File: config.mk
export PLATFORM = asap7
export DESIGN_NAME = data_cache
export DESIGN_NICKNAME = d
export VERILOG_FILES = /design/src/rtl/data_cache.sv
export SDC_FILE = /design/constraint.sdc
export NUM_CORES = 1
export LEC_CHECK = 0
export BUFFER_PORTS_ARGS = -buffer_cell BUFx2_ASAP7_75t_R
export CAP_MARGIN = 20
export CORE_MARGIN = 2
export CORE_UTILIZATION = 55
export CORNER = TC
export DETAILED_ROUTE_END_ITERATION = 8
export PLACE_DENSITY = 0.76
export SETUP_SLACK_MARGIN = 30.0
export SYNTH_ARGS = -nofsm -noshare
export SYNTH_HDL_FRONTEND = slang
export SYNTH_SLANG_ARGS = --single-unit
File: constraint.sdc
# times in ps, capacitances in fF
create_clock -name i_clk -period 400 [get_ports i_clk]
set_input_delay 80 -clock i_clk [delete_from_list [all_inputs] [get_ports i_clk]]
set_output_delay 80 -clock i_clk [all_outputs]
set_load 5 [all_outputs]
File: src/rtl/data_cache.sv
// Direct-mapped, write-back, write-allocate byte cache: 8 lines of 4 bytes in front of a
// block-wide memory, stalling the CPU through o_busywait while a line is evicted or filled.
module data_cache #(
  parameter int INDEX_W  = 3,
  parameter int OFFSET_W = 2,
  parameter int ADDR_W   = 8
) (
  input  logic                                    i_clk,
  input  logic                                    i_reset,
  input  logic                                    i_read,
  input  logic                                    i_write,
  input  logic [ADDR_W-1:0]                       i_address,
  input  logic [7:0]                              i_writedata,
  output logic [7:0]                              o_readdata,
  output logic                                    o_busywait,
  output logic                                    o_mem_read,
  output logic                                    o_mem_write,
  output logic [ADDR_W-OFFSET_W-1:0]              o_mem_address,
  output logic [31:0]                             o_mem_writedata,
  input  logic [31:0]                             i_mem_readdata,
  input  logic                                    i_mem_busywait
);

  localparam int NUM_LINES = 1 << INDEX_W;
  localparam int TAG_W     = ADDR_W - INDEX_W - OFFSET_W;

  typedef enum logic [1:0] {
    IDLE       = 2'd0,
    WRITE_BACK = 2'd1,
    FETCH      = 2'd2
  } state_t;

  state_t               r_state;
  state_t               w_next;
  logic                 r_entry;
  logic [NUM_LINES-1:0] r_valid;
  logic [NUM_LINES-1:0] r_dirty;
  logic [TAG_W-1:0]     r_tag  [NUM_LINES];
  logic [31:0]          r_data [NUM_LINES];

  logic [TAG_W-1:0]    w_tag;
  logic [INDEX_W-1:0]  w_index;
  logic [OFFSET_W-1:0] w_offset;
  logic [31:0]         w_line;
  logic                w_hit;
  logic                w_req;
  logic                w_done;

  assign w_tag      = i_address[ADDR_W-1 -: TAG_W];
  assign w_index    = i_address[OFFSET_W +: INDEX_W];
  assign w_offset   = i_address[OFFSET_W-1:0];
  assign w_line     = r_data[w_index];
  assign w_hit      = r_valid[w_index] && (r_tag[w_index] == w_tag);
  assign w_req      = i_read || i_write;
  assign o_readdata = w_line[{w_offset, 3'b000} +: 8];
  assign o_busywait = !i_reset && ((r_state != IDLE) || (w_req && !w_hit));
  // The cycle right after entering a memory state ignores i_mem_busywait, because the
  // memory has not yet seen the new request.
  assign w_done     = !r_entry && !i_mem_busywait;

  always_comb begin
    w_next          = r_state;
    o_mem_read      = 1'b0;
    o_mem_write     = 1'b0;
    o_mem_address   = {w_tag, w_index};
    o_mem_writedata = '0;
    case (r_state)
      IDLE: begin
        if (w_req && !w_hit) begin
          w_next = (r_valid[w_index] && r_dirty[w_index]) ? WRITE_BACK : FETCH;
        end
      end
      WRITE_BACK: begin
        o_mem_write     = 1'b1;
        o_mem_address   = {r_tag[w_index], w_index};
        o_mem_writedata = w_line;
        if (w_done) w_next = FETCH;
      end
      FETCH: begin
        o_mem_read = 1'b1;
        if (w_done) w_next = IDLE;
      end
      default: w_next = IDLE;
    endcase
  end

  // Data and tags need no reset; clearing valid/dirty drops the whole cache, including
  // any half-finished fill.
  always_ff @(posedge i_clk) begin
    if (i_reset) begin
      r_state <= IDLE;
      r_entry <= 1'b0;
      r_valid <= '0;
      r_dirty <= '0;
    end else begin
      r_state <= w_next;
      r_entry <= (w_next != r_state);
      if ((r_state == FETCH) && w_done) begin
        r_data[w_index]  <= i_mem_readdata;
        r_tag[w_index]   <= w_tag;
        r_valid[w_index] <= 1'b1;
        r_dirty[w_index] <= 1'b0;
      end else if ((r_state == IDLE) && i_write && w_hit) begin
        r_data[w_index][{w_offset, 3'b000} +: 8] <= i_writedata;
        r_dirty[w_index] <= 1'b1;
      end
    end
  end

endmodule
==> impl_results.html, run 1 <==
<table>
<tr><th>Metric</th><th>Value</th></tr>
<tr><th colspan="2">Logic synthesis</th></tr>
<tr><td>Post-synth top area share</td><td>39.2%</td></tr>
<tr><td>Asr flop ratio synth</td><td>0%</td></tr>
<tr><td>Summed instance area of the synthesized netlist</td><td>223 sq um</td></tr>
<tr><td>Post-synthesis share of cell area spent on full adders, half adders and majority gates</td><td>0%</td></tr>
<tr><td>Synth area leaders</td><td>DFFHQNx1_ASAP7_75t_R 39%, AO32x1_ASAP7_75t_R 10%, AO221x1_ASAP7_75t_R 7.5%</td></tr>
<tr><td>Part of the Yosys area used for sequential elements</td><td>39.2%</td></tr>
<tr><td>Commonest cells post-synth</td><td>299 x DFFHQNx1_ASAP7_75t_R, 283 x INVx1_ASAP7_75t_R, 191 x AO32x1_ASAP7_75t_R, 179 x AO21x1_ASAP7_75t_R, 166 x AND2x2_ASAP7_75t_R</td></tr>
<tr><td>Share of the synthesized netlist area taken by xor and xnor gates</td><td>0%</td></tr>
<tr><td>Most used flip-flop cell after synthesis</td><td>DFFHQNx1_ASAP7_75t_R</td></tr>
<tr><td>Main combinational cell family by area after synthesis</td><td>compound AO/OA/AOI/OAI gates</td></tr>
<tr><td>Warning count from the yosys run</td><td>1</td></tr>
<tr><td>Leading cell type by number of instances after synthesis</td><td>DFFHQNx1_ASAP7_75t_R</td></tr>
<tr><td>Compound-cell area share of the yosys netlist</td><td>35.2%</td></tr>
<tr><td>Synthesized area per cell</td><td>0.128 sq um</td></tr>
<tr><td>Synthesized netlist net count</td><td>1793</td></tr>
<tr><td>Gate count after technology mapping</td><td>1740</td></tr>
<tr><td>Flop and latch count out of synthesis</td><td>299</td></tr>
<tr><td>Yosys cell types</td><td>38</td></tr>
<tr><td>Library cell with the largest summed area after synthesis</td><td>DFFHQNx1_ASAP7_75t_R</td></tr>
<tr><td>Simple-Gate Fraction of Synth Area</td><td>14.4%</td></tr>
<tr><th colspan="2">Drt</th></tr>
<tr><td>Number of antenna-violating nets in the routed design</td><td>0</td></tr>
<tr><td>Detailed-route vias per instance</td><td>9.40</td></tr>
<tr><td>Starting DRC count in detailed routing</td><td>912</td></tr>
<tr><td>First-pass iteration count of the detailed router</td><td>5</td></tr>
<tr><td>DR vias</td><td>20631</td></tr>
<tr><td>DRT Wirelength</td><td>7.61 mm</td></tr>
<tr><td>Residual DRC count</td><td>0</td></tr>
<tr><td>Routed length per instance</td><td>3.47 um</td></tr>
<tr><th colspan="2">Layout</th></tr>
<tr><td>Antenna diode count</td><td>0</td></tr>
<tr><td>Final core area utilization</td><td>69.2%</td></tr>
<tr><td># fillers</td><td>1751</td></tr>
<tr><td>Area used by sequential logic in the layout</td><td>87.2 sq um</td></tr>
<tr><td>Area of the multi-input gates</td><td>115 sq um</td></tr>
<tr><td>Layout area overhead</td><td>22.8%</td></tr>
<tr><td>Fraction of final layout cells with drive strength greater than 1</td><td>39.3%</td></tr>
<tr><td>Number of nets at the end of the flow</td><td>2083</td></tr>
<tr><th colspan="2">Timing</th></tr>
<tr><td>Number of slew-limit violations in the final report</td><td>0</td></tr>
<tr><td>Transition time at the pin with the least slew margin</td><td>152 ps</td></tr>
<tr><td>Hold Fails Final Rpt</td><td>0</td></tr>
<tr><td>Worst hold margin</td><td>20.8 ps</td></tr>
<tr><td>RSZ-0062 raised after global routing</td><td>yes</td></tr>
<tr><td>Headroom to the max-slew limit</td><td>52.5%</td></tr>
<tr><td>Worst-case clock skew</td><td>7.26 ps</td></tr>
<tr><td>Max frequency</td><td>2130 MHz</td></tr>
<tr><td>Fin Setup TNS</td><td>-6115 ps</td></tr>
<tr><td>Count of final setup violators</td><td>288</td></tr>
<tr><td>Final worst-path setup slack</td><td>-69.1 ps</td></tr>
<tr><td>Final period util</td><td>117%</td></tr>
<tr><td>Min Tclk post-route</td><td>469 ps</td></tr>
<tr><th colspan="2">Die</th></tr>
<tr><td>Die Height</td><td>24.1 um</td></tr>
<tr><td>Die area</td><td>581 sq um</td></tr>
<tr><td>Initial Utilization</td><td>56.4%</td></tr>
<tr><td>Ports</td><td>102</td></tr>
<tr><td>Placement Rows</td><td>73</td></tr>
<tr><td>Die W</td><td>24.1 um</td></tr>
<tr><td>Area of the core region</td><td>395 sq um</td></tr>
<tr><th colspan="2">Status</th></tr>
<tr><td>Failing checks</td><td>setup timing</td></tr>
<tr><td>Run status</td><td>complete, but fails checks</td></tr>
<tr><th colspan="2">Setup path</th></tr>
<tr><td>Slack of the worst reg-to-reg path</td><td>-31 ps</td></tr>
<tr><td>Crit path capture</td><td>o_busywait</td></tr>
<tr><td>Count of cells along the worst register-to-register path</td><td>12</td></tr>
<tr><td>Start point of the critical path</td><td>r_tag[0][1]$_DFFE_PP_</td></tr>
<tr><td>Start of the worst register-to-register path</td><td>r_tag[0][1]$_DFFE_PP_</td></tr>
<tr><td>Critical path required time</td><td>320 ps</td></tr>
<tr><td>Crit Path Class</td><td>register to output pin</td></tr>
<tr><td>Reg-to-reg endpoint</td><td>r_data[3][7]$_DFFE_PP_</td></tr>
<tr><td>Endpoint kind of the worst setup timing path</td><td>output pin</td></tr>
<tr><td>Maximum net fanout on the critical path</td><td>2</td></tr>
<tr><td>Crit path launch type</td><td>register</td></tr>
<tr><td>Arr. time, crit path</td><td>389 ps</td></tr>
<tr><th colspan="2">Power and ir drop</th></tr>
<tr><td>Switching share of power</td><td>26.9%</td></tr>
<tr><td>Leak</td><td>295 nW</td></tr>
<tr><td>Power per Cell Area</td><td>8950 nW/um^2</td></tr>
<tr><td>Share of total power in sequential cells</td><td>48.8%</td></tr>
<tr><td>Total Power Consumption</td><td>2.44 mW</td></tr>
<tr><td>Share of power burned in combinational logic</td><td>22.9%</td></tr>
<tr><td>Clock network fraction of total power</td><td>28.3%</td></tr>
<tr><td>IR Drop Worst-Case VDD</td><td>4400 uV</td></tr>
<tr><td>Switching power</td><td>0.657 mW</td></tr>
<tr><td>Cell-internal power</td><td>1.79 mW</td></tr>
<tr><th colspan="2">Clock network</th></tr>
<tr><td>Root Buffer</td><td>BUFx4_ASAP7_75t_R</td></tr>
<tr><td>CTS Buf Count</td><td>37</td></tr>
<tr><td>Clock-pin slew of the registers on the worst-case setup and hold paths</td><td>16 ps</td></tr>
<tr><td>CTS HTree Levels</td><td>2</td></tr>
<tr><td>Clock sink count</td><td>299</td></tr>
<tr><td>Max clock buf depth</td><td>3</td></tr>
<tr><td>CTS tree</td><td>built</td></tr>
<tr><td>Clock latency reported for the late side of the worst-skew pair</td><td>100 ps</td></tr>
<tr><td>CTS Hold Buffers Added</td><td>0</td></tr>
<tr><th colspan="2">Global routing</th></tr>
<tr><td>Via count of the first global-routing pass</td><td>17465</td></tr>
<tr><td>Remaining Overflow, GRT</td><td>0</td></tr>
<tr><td>Top Usage Layer GRT</td><td>M2</td></tr>
<tr><td>M3 Use GR</td><td>29.7%</td></tr>
<tr><td>GRT Util Overall</td><td>14.7%</td></tr>
<tr><td>M2 Usage GRT</td><td>31.8%</td></tr>
<tr><td>M4 demand-to-capacity share in global routing</td><td>5.57%</td></tr>
<tr><td>First-pass GRT wire length</td><td>10.7 mm</td></tr>
<tr><td>Maximum number of pins on one net before global-route repair</td><td>44</td></tr>
<tr><th colspan="2">Place</th></tr>
<tr><td>Port bufs</td><td>101</td></tr>
<tr><td>Final estimated routing congestion in global placement</td><td>0.623</td></tr>
<tr><td>Detailed Place HPWL</td><td>4.78 mm</td></tr>
<tr><th colspan="2">Run</th></tr>
<tr><td>Maximum Capacitance Violations</td><td>0</td></tr>
<tr><th colspan="2">Min path</th></tr>
<tr><td>HP Class</td><td>input port to register</td></tr>
</table>
## power groups by stage
stage | clock network (mW) | registers (mW) | logic [mW]
6_report | 0.692 | 1.19 | 0.559
5_1_grt | 0.711 | 1.20 | 0.574
4_1_cts | 0.680 | 1.19 | 0.525
3_5_place_dp | 0 | 1.22 | 0.470
3_3_place_gp | 0 | 1.22 | 0.466
2_1_floorplan | 0 | 1.21 | 0.353
## sequential cells by signal, indices dropped and copies added (netlist names)
signal / count
r_tag: 24
r_dirty: 8
r_valid: 8
r_entry: 1
r_data: 256
r_state: 2
## critical path: stages (launching register included)
cell and delay [ps]:
DFFHQNx1_ASAP7_75t_R 59, NOR2x1_ASAP7_75t_R 14, AO32x1_ASAP7_75t_R 34, AO221x1_ASAP7_75t_R 36
OR4x1_ASAP7_75t_R 38, AO22x2_ASAP7_75t_R 29, OA22x2_ASAP7_75t_R 31, OA21x2_ASAP7_75t_R 26
BUFx6f_ASAP7_75t_R 20
## kinds of logic after synthesis
kind of cell	Yosys count
buf+inv	444
flops	299
simple gates	336
compound gates	661
## worst min-delay path by stage
stage                                  startpoint                 endpoint  slack, ps  cells after the start
after floorplan           r_data[2][15]$_DFFE_PP_  r_data[2][15]$_DFFE_PP_         63                      2
after global placement    r_data[2][15]$_DFFE_PP_  r_data[2][15]$_DFFE_PP_         64                      2
after detailed placement  r_data[4][12]$_DFFE_PP_  r_data[4][12]$_DFFE_PP_         64                      2
after CTS                            i_address[6]    r_tag[4][1]$_DFFE_PP_         16                      2
after global routing                 i_address[5]    r_tag[4][0]$_DFFE_PP_         15                      2
final                                i_address[7]    r_tag[7][2]$_DFFE_PP_         21                      2
## metal layers
metal / routed length [um] / part of all wire (%)
M7: 9 / 0.12
M3: 3620 / 48
M5: 345 / 4.5
M4: 1530 / 20
M2: 2090 / 27
M6: 16 / 0.21
## stage by stage
stage / instances / instance area, sq um / worst slack (ps)
6_report: 2195 / 273 / -69.1
3_3_place_gp: 2021 / 243 / -71.7
3_5_place_dp: 2021 / 243 / -72.0
4_1_cts: 2159 / 267 / -60.2
5_1_grt: 2195 / 273 / -76.3
2_1_floorplan: 1740 / 225 / -4.08
## final cells by class
| cell class | count | area share, % |
|---|---|---|
| multi-input combinational | 1001 | 42.0 |
| sequential | 299 | 31.9 |
| inverter | 284 | 4.63 |
| timing repair buffer | 407 | 16.9 |
| clock buffer | 58 | 2.97 |
| tap | 146 | 1.56 |
## cells in the final DEF (no fill, tap or decap), drive strengths merged, types with 12 or more instances in the layout
master / instances
OA211: 37
AOI21: 23
OA222: 18
NOR2: 59
AND2: 169
OR2: 13
DFFHQN: 299
OA21: 28
BUF: 465
OR4: 26
OR3: 23
AOI22: 12
AOI221: 13
INV: 284
AND5: 13
OAI21: 16
AO32: 191
NAND2: 24
AO221: 131
AO21: 180
## timing repair
| action | 4_1_cts | 5_1_grt |
|---|---|---|
| resized for setup | 258 | 48 |
| setup buffers | 60 | 32 |
| pin swaps | 69 | 105 |
| gates cloned | 20 | 4 |
| setup endpoints to repair | 214 | 309 |
Power figures use the tool's default switching activity.
==> inputs of run 2 (changes only) <==
--- a/config.mk
+++ b/config.mk
@@ -5,14 +5,14 @@
 export SDC_FILE = /design/constraint.sdc
 export NUM_CORES = 1
 export LEC_CHECK = 0
+export ABC_AREA = 1
 export BUFFER_PORTS_ARGS = -buffer_cell BUFx2_ASAP7_75t_R
 export CAP_MARGIN = 20
-export CORE_MARGIN = 2
+export CORE_MARGIN = 1.2
 export CORE_UTILIZATION = 55
 export CORNER = TC
 export DETAILED_ROUTE_END_ITERATION = 8
 export PLACE_DENSITY = 0.76
-export SETUP_SLACK_MARGIN = 30.0
 export SYNTH_ARGS = -nofsm -noshare
 export SYNTH_HDL_FRONTEND = slang
 export SYNTH_SLANG_ARGS = --single-unit
==> run 2 against run 1 <==
  * The run still ends with setup timing unresolved
  * Final area grew 9.8%
  * Maximum frequency is 7.9% higher
  * Synthesized area up 9.5%
  * First-iteration DRC count fell by 63%
  * Clock skew rose by 0.71 ps
  * Core utilization fell by 0.35 points
  * Power is 3.9% higher
  * Die area is 5.5% lower
  * Highest routed layer is now M6
==> impl_results.html, run 2 <==
<table>
<tr><th>Metric</th><th>Value</th></tr>
<tr><th colspan="2">Drt</th></tr>
<tr><td>Starting DRC count in detailed routing</td><td>339 (-63%)</td></tr>
<tr><td>Top layer in use</td><td>M6</td></tr>
<tr><td>DRT Wirelength</td><td>6.61 mm (-13%)</td></tr>
<tr><td>Detailed-route vias per instance</td><td>7.91 (-16%)</td></tr>
<tr><td>DR vias</td><td>19292 (-6.5%)</td></tr>
<tr><td>Routed length per instance</td><td>2.71 um (-22%)</td></tr>
<tr><td>Amount of wire on M4 after detailed routing</td><td>994 um (-35%)</td></tr>
<tr><td>M3 wire len</td><td>3.27 mm (-9.7%)</td></tr>
<tr><td>Post-route M2 wirelength</td><td>2.11 mm (+1.2%)</td></tr>
<tr><td>Residual DRC count</td><td>0 (unchanged)</td></tr>
<tr><td>Number of antenna-violating nets in the routed design</td><td>0 (unchanged)</td></tr>
<tr><td>First-pass iteration count of the detailed router</td><td>4 (-1)</td></tr>
<tr><th colspan="2">Global routing</th></tr>
<tr><td>Maximum number of pins on one net before global-route repair</td><td>53 (+20%)</td></tr>
<tr><td>GRT Util Overall</td><td>13.7% (-0.95 points)</td></tr>
<tr><td>Via count of the first global-routing pass</td><td>17113 (-2.0%)</td></tr>
<tr><td>Remaining Overflow, GRT</td><td>0 (unchanged)</td></tr>
<tr><td>First-pass GRT wire length</td><td>9.59 mm (-10%)</td></tr>
<tr><th colspan="2">Logic synthesis</th></tr>
<tr><td>Synthesized area per cell</td><td>0.127 sq um (-0.93%)</td></tr>
<tr><td>Synth area leaders</td><td>DFFHQNx1_ASAP7_75t_R 36%, OAI21x1_ASAP7_75t_R 28%, INVx1_ASAP7_75t_R 6.3%</td></tr>
<tr><td>Post-synth top area share</td><td>35.8% (-3.4 points)</td></tr>
<tr><td>Summed instance area of the synthesized netlist</td><td>244 sq um (+9.5%)</td></tr>
<tr><td>Leading cell type by number of instances after synthesis</td><td>OAI21x1_ASAP7_75t_R</td></tr>
<tr><td>Flop and latch count out of synthesis</td><td>299 (unchanged)</td></tr>
<tr><td>Synthesized netlist net count</td><td>1976 (+10%)</td></tr>
<tr><td>Asr flop ratio synth</td><td>0% (unchanged)</td></tr>
<tr><td>Yosys cell types</td><td>38 (unchanged)</td></tr>
<tr><td>Library cell with the largest summed area after synthesis</td><td>DFFHQNx1_ASAP7_75t_R</td></tr>
<tr><td>Gate count after technology mapping</td><td>1923 (+11%)</td></tr>
<tr><td>Most used flip-flop cell after synthesis</td><td>DFFHQNx1_ASAP7_75t_R</td></tr>
<tr><td>Part of the Yosys area used for sequential elements</td><td>35.8% (-3.4 points)</td></tr>
<tr><td>Commonest cells post-synth</td><td>593 x OAI21x1_ASAP7_75t_R, 353 x INVx1_ASAP7_75t_R, 299 x DFFHQNx1_ASAP7_75t_R, 123 x NAND2x1_ASAP7_75t_R, 81 x BUFx2_ASAP7_75t_R</td></tr>
<tr><td>Warning count from the yosys run</td><td>1 (unchanged)</td></tr>
<tr><th colspan="2">Clock network</th></tr>
<tr><td>CTS tree</td><td>built</td></tr>
<tr><td>Root Buffer</td><td>BUFx4_ASAP7_75t_R</td></tr>
<tr><td>CTS HTree Levels</td><td>2 (unchanged)</td></tr>
<tr><td>Clock sink count</td><td>299 (unchanged)</td></tr>
<tr><td>CTS Hold Buffers Added</td><td>0 (unchanged)</td></tr>
<tr><td>Max clock buf depth</td><td>3 (unchanged)</td></tr>
<tr><td>Clock latency reported for the late side of the worst-skew pair</td><td>101 ps (about the same)</td></tr>
<tr><td>CTS Buf Count</td><td>37 (unchanged)</td></tr>
<tr><td>Clock-pin slew of the registers on the worst-case setup and hold paths</td><td>16 ps (about the same)</td></tr>
<tr><th colspan="2">Timing</th></tr>
<tr><td>Worst-case clock skew</td><td>7.97 ps (+0.706 ps)</td></tr>
<tr><td>Transition time at the pin with the least slew margin</td><td>177 ps (+24.8 ps)</td></tr>
<tr><td>Final period util</td><td>109% (-8.6 points)</td></tr>
<tr><td>Hold Fails Final Rpt</td><td>0 (unchanged)</td></tr>
<tr><td>Worst hold margin</td><td>8.47 ps (-12.4 ps)</td></tr>
<tr><td>RSZ-0062 raised after global routing</td><td>yes</td></tr>
<tr><td>Max frequency</td><td>2300 MHz (+7.9%)</td></tr>
<tr><td>Headroom to the max-slew limit</td><td>44.8% (-7.8 points)</td></tr>
<tr><td>Final worst-path setup slack</td><td>-34.8 ps (+34.3 ps)</td></tr>
<tr><td>Number of slew-limit violations in the final report</td><td>0 (unchanged)</td></tr>
<tr><td>Count of final setup violators</td><td>40 (-86%)</td></tr>
<tr><td>Min Tclk post-route</td><td>435 ps (-34.3 ps)</td></tr>
<tr><th colspan="2">Min path</th></tr>
<tr><td>Hold path depth</td><td>2 (unchanged)</td></tr>
<tr><td>HP Class</td><td>input port to register</td></tr>
<tr><td>Hold Path Origin</td><td>i_address[6]</td></tr>
<tr><td>Hold Path Sink</td><td>r_tag[0][1]$_DFFE_PP_</td></tr>
<tr><th colspan="2">Setup path</th></tr>
<tr><td>CP cell instances</td><td>BUFx12f, BUFx12f, NOR2x2, AND2x4, BUFx12f, NAND2x2, AND4x1, OA211x2, OAI22x1, OR3x2, BUFx6f</td></tr>
<tr><td>Slack of the worst reg-to-reg path</td><td>2 ps (+34 ps)</td></tr>
<tr><td>Crit Path Class</td><td>input port to output pin</td></tr>
<tr><td>Largest stage delay on the critical path</td><td>41 ps (-18 ps)</td></tr>
<tr><td>Critical path required time</td><td>320 ps (about the same)</td></tr>
<tr><td>Start of the worst register-to-register path</td><td>r_tag[7][2]$_DFFE_PP_</td></tr>
<tr><td>Most Frequent Cell on Critical Path</td><td>BUFx12f_ASAP7_75t_R</td></tr>
<tr><td>Arr. time, crit path</td><td>355 ps (-34 ps)</td></tr>
<tr><td>Maximum net fanout on the critical path</td><td>9 (+7)</td></tr>
<tr><td>Count of cells along the worst register-to-register path</td><td>16 (+4)</td></tr>
<tr><td>Reg-to-reg endpoint</td><td>r_data[3][20]$_DFFE_PP_</td></tr>
<tr><td>Endpoint kind of the worst setup timing path</td><td>output pin</td></tr>
<tr><td>Crit path launch type</td><td>input port</td></tr>
<tr><td>Slowest stage cell on the critical path</td><td>OR3x2_ASAP7_75t_R</td></tr>
<tr><th colspan="2">Run</th></tr>
<tr><td>Maximum Capacitance Violations</td><td>0 (unchanged)</td></tr>
<tr><th colspan="2">Layout</th></tr>
<tr><td>Commonest cells after routing, fill and taps aside</td><td>593 x OAI21x1_ASAP7_75t_R, 341 x INVx1_ASAP7_75t_R, 299 x DFFHQNx1_ASAP7_75t_R</td></tr>
<tr><td>Number of nets at the end of the flow</td><td>2318 (+11%)</td></tr>
<tr><td>Largest Register</td><td>r_data</td></tr>
<tr><td>Layout area overhead</td><td>23.1%</td></tr>
<tr><td>Commonest non-fill, non-tap cell in the layout</td><td>OAI21x1_ASAP7_75t_R</td></tr>
<tr><td>Flip-flop count of the largest register after layout</td><td>256 (unchanged)</td></tr>
<tr><td>Largest regs</td><td>r_data x256, r_tag x24</td></tr>
<tr><td>Antenna diode count</td><td>0 (unchanged)</td></tr>
<tr><td># fillers</td><td>1972 (+13%)</td></tr>
<tr><td>Fraction of final layout cells with drive strength greater than 1</td><td>30.0% (-9.4 points)</td></tr>
<tr><th colspan="2">Die</th></tr>
<tr><td>Die area</td><td>550 sq um (-5.5%)</td></tr>
<tr><td>Die W</td><td>23.4 um (-2.8%)</td></tr>
<tr><td>Ports</td><td>102 (unchanged)</td></tr>
<tr><td>Area of the core region</td><td>436 sq um (+10%)</td></tr>
<tr><td>Die Height</td><td>23.4 um (-2.8%)</td></tr>
<tr><td>Placement Rows</td><td>77 (+5.5%)</td></tr>
<tr><td>Initial Utilization</td><td>55.9% (-0.42 points)</td></tr>
<tr><th colspan="2">Power and ir drop</th></tr>
<tr><td>Power per Cell Area</td><td>8470 nW/um^2 (-5.3%)</td></tr>
<tr><td>Total Power Consumption</td><td>2.54 mW (+3.9%)</td></tr>
<tr><td>Leak</td><td>314 nW (+6.6%)</td></tr>
<tr><td>IR Drop Worst-Case VDD</td><td>3650 uV (-17%)</td></tr>
<tr><th colspan="2">Place</th></tr>
<tr><td>Detailed Place HPWL</td><td>4.64 mm (-2.9%)</td></tr>
<tr><td>Final estimated routing congestion in global placement</td><td>0.601 (-3.6%)</td></tr>
<tr><td>Port bufs</td><td>101 (unchanged)</td></tr>
<tr><th colspan="2">Status</th></tr>
<tr><td>Failing checks</td><td>setup timing</td></tr>
<tr><td>Run status</td><td>complete, but fails checks</td></tr>
</table>
run 2: metal layers:
| metal | vias to the layer above | GRT usage, % |
|---|---|---|
| M7 | - | 0 |
| M6 | 0 | 0 |
| M5 | 6 | 3.23 |
| M4 | 207 | 3.82 |
| M3 | 1483 | 28.0 |
| M2 | 10522 | 31.8 |
| M1 | 7074 | - |
run 2: area by class of cell:
type	instances	area (sq um)	share of cell area (%)
clock inverter	1	0.0729	0.0243
timing repair buffer	426	49.2	16.4
inverter	356	16.1	5.37
sequential	299	87.2	29.1
tap	154	4.49	1.50
multi-input combinational	1145	134	44.8
clock buffer	59	8.44	2.82
run 2: kinds of logic (layout without fill, tap and decap cells):
| group | count (synthesis) | in the layout | synth area share [%] |
|---|---|---|---|
| buffers and inverters | 479 | 842 | 10.7 |
| and+or+nand+nor | 351 | 351 | 15.0 |
| DFF | 299 | 299 | 35.8 |
| AOI/OAI and AO/OA | 794 | 794 | 38.5 |
run 2: repair_timing:
| item | 4_1_cts | 5_1_grt |
|---|---|---|
| gates resized for setup | 168 | 59 |
| cloned | 4 | 13 |
| endpoints found under the setup margin | 44 | 258 |
| setup buffers | 47 | 55 |
| pin swaps | 52 | 85 |
run 2: report_power, final:
part / switching [mW] / internal, mW / leakage (nW) / total, mW
sequential: 0.0451 / 1.11 / 66.9 / 1.16
combinational: 0.408 / 0.265 / 236 / 0.673
clock: 0.321 / 0.387 / 11.0 / 0.708
total: 0.774 / 1.77 / 314 / 2.54
run 2: worst max-delay path by stage:
stage,from,endpoint,slack [ps]
finish,i_address[4],o_readdata[6],-35
global route,i_address[4],o_readdata[6],-41
CTS,i_address[3],o_readdata[4],-33
detailed placement,i_address[3],o_readdata[0],-84
global placement,i_address[3],o_readdata[0],-85
floorplan,i_address[3],o_readdata[6],-19
run 2: critical path, delay by kind of cell:
| family | cells | cell delay [ps] |
|---|---|---|
| simple gates | 5 | 132 |
| buf+inv | 4 | 77 |
| compound gates | 2 | 51 |
run 2: per-stage QoR:
stage          cells  cell area [sq um]  util [%]  setup WS (ps)  setup TNS, ps
6_report        2440                300      68.8          -34.8           -631
5_1_grt         2440                300      68.8          -40.5           -980
4_1_cts         2377                289      66.3          -32.9           -471
3_5_place_dp    2273                271      62.1          -84.2         -19063
3_3_place_gp    2273                271      62.1          -84.7         -18796
2_1_floorplan   1923                249         -          -19.0          -3264
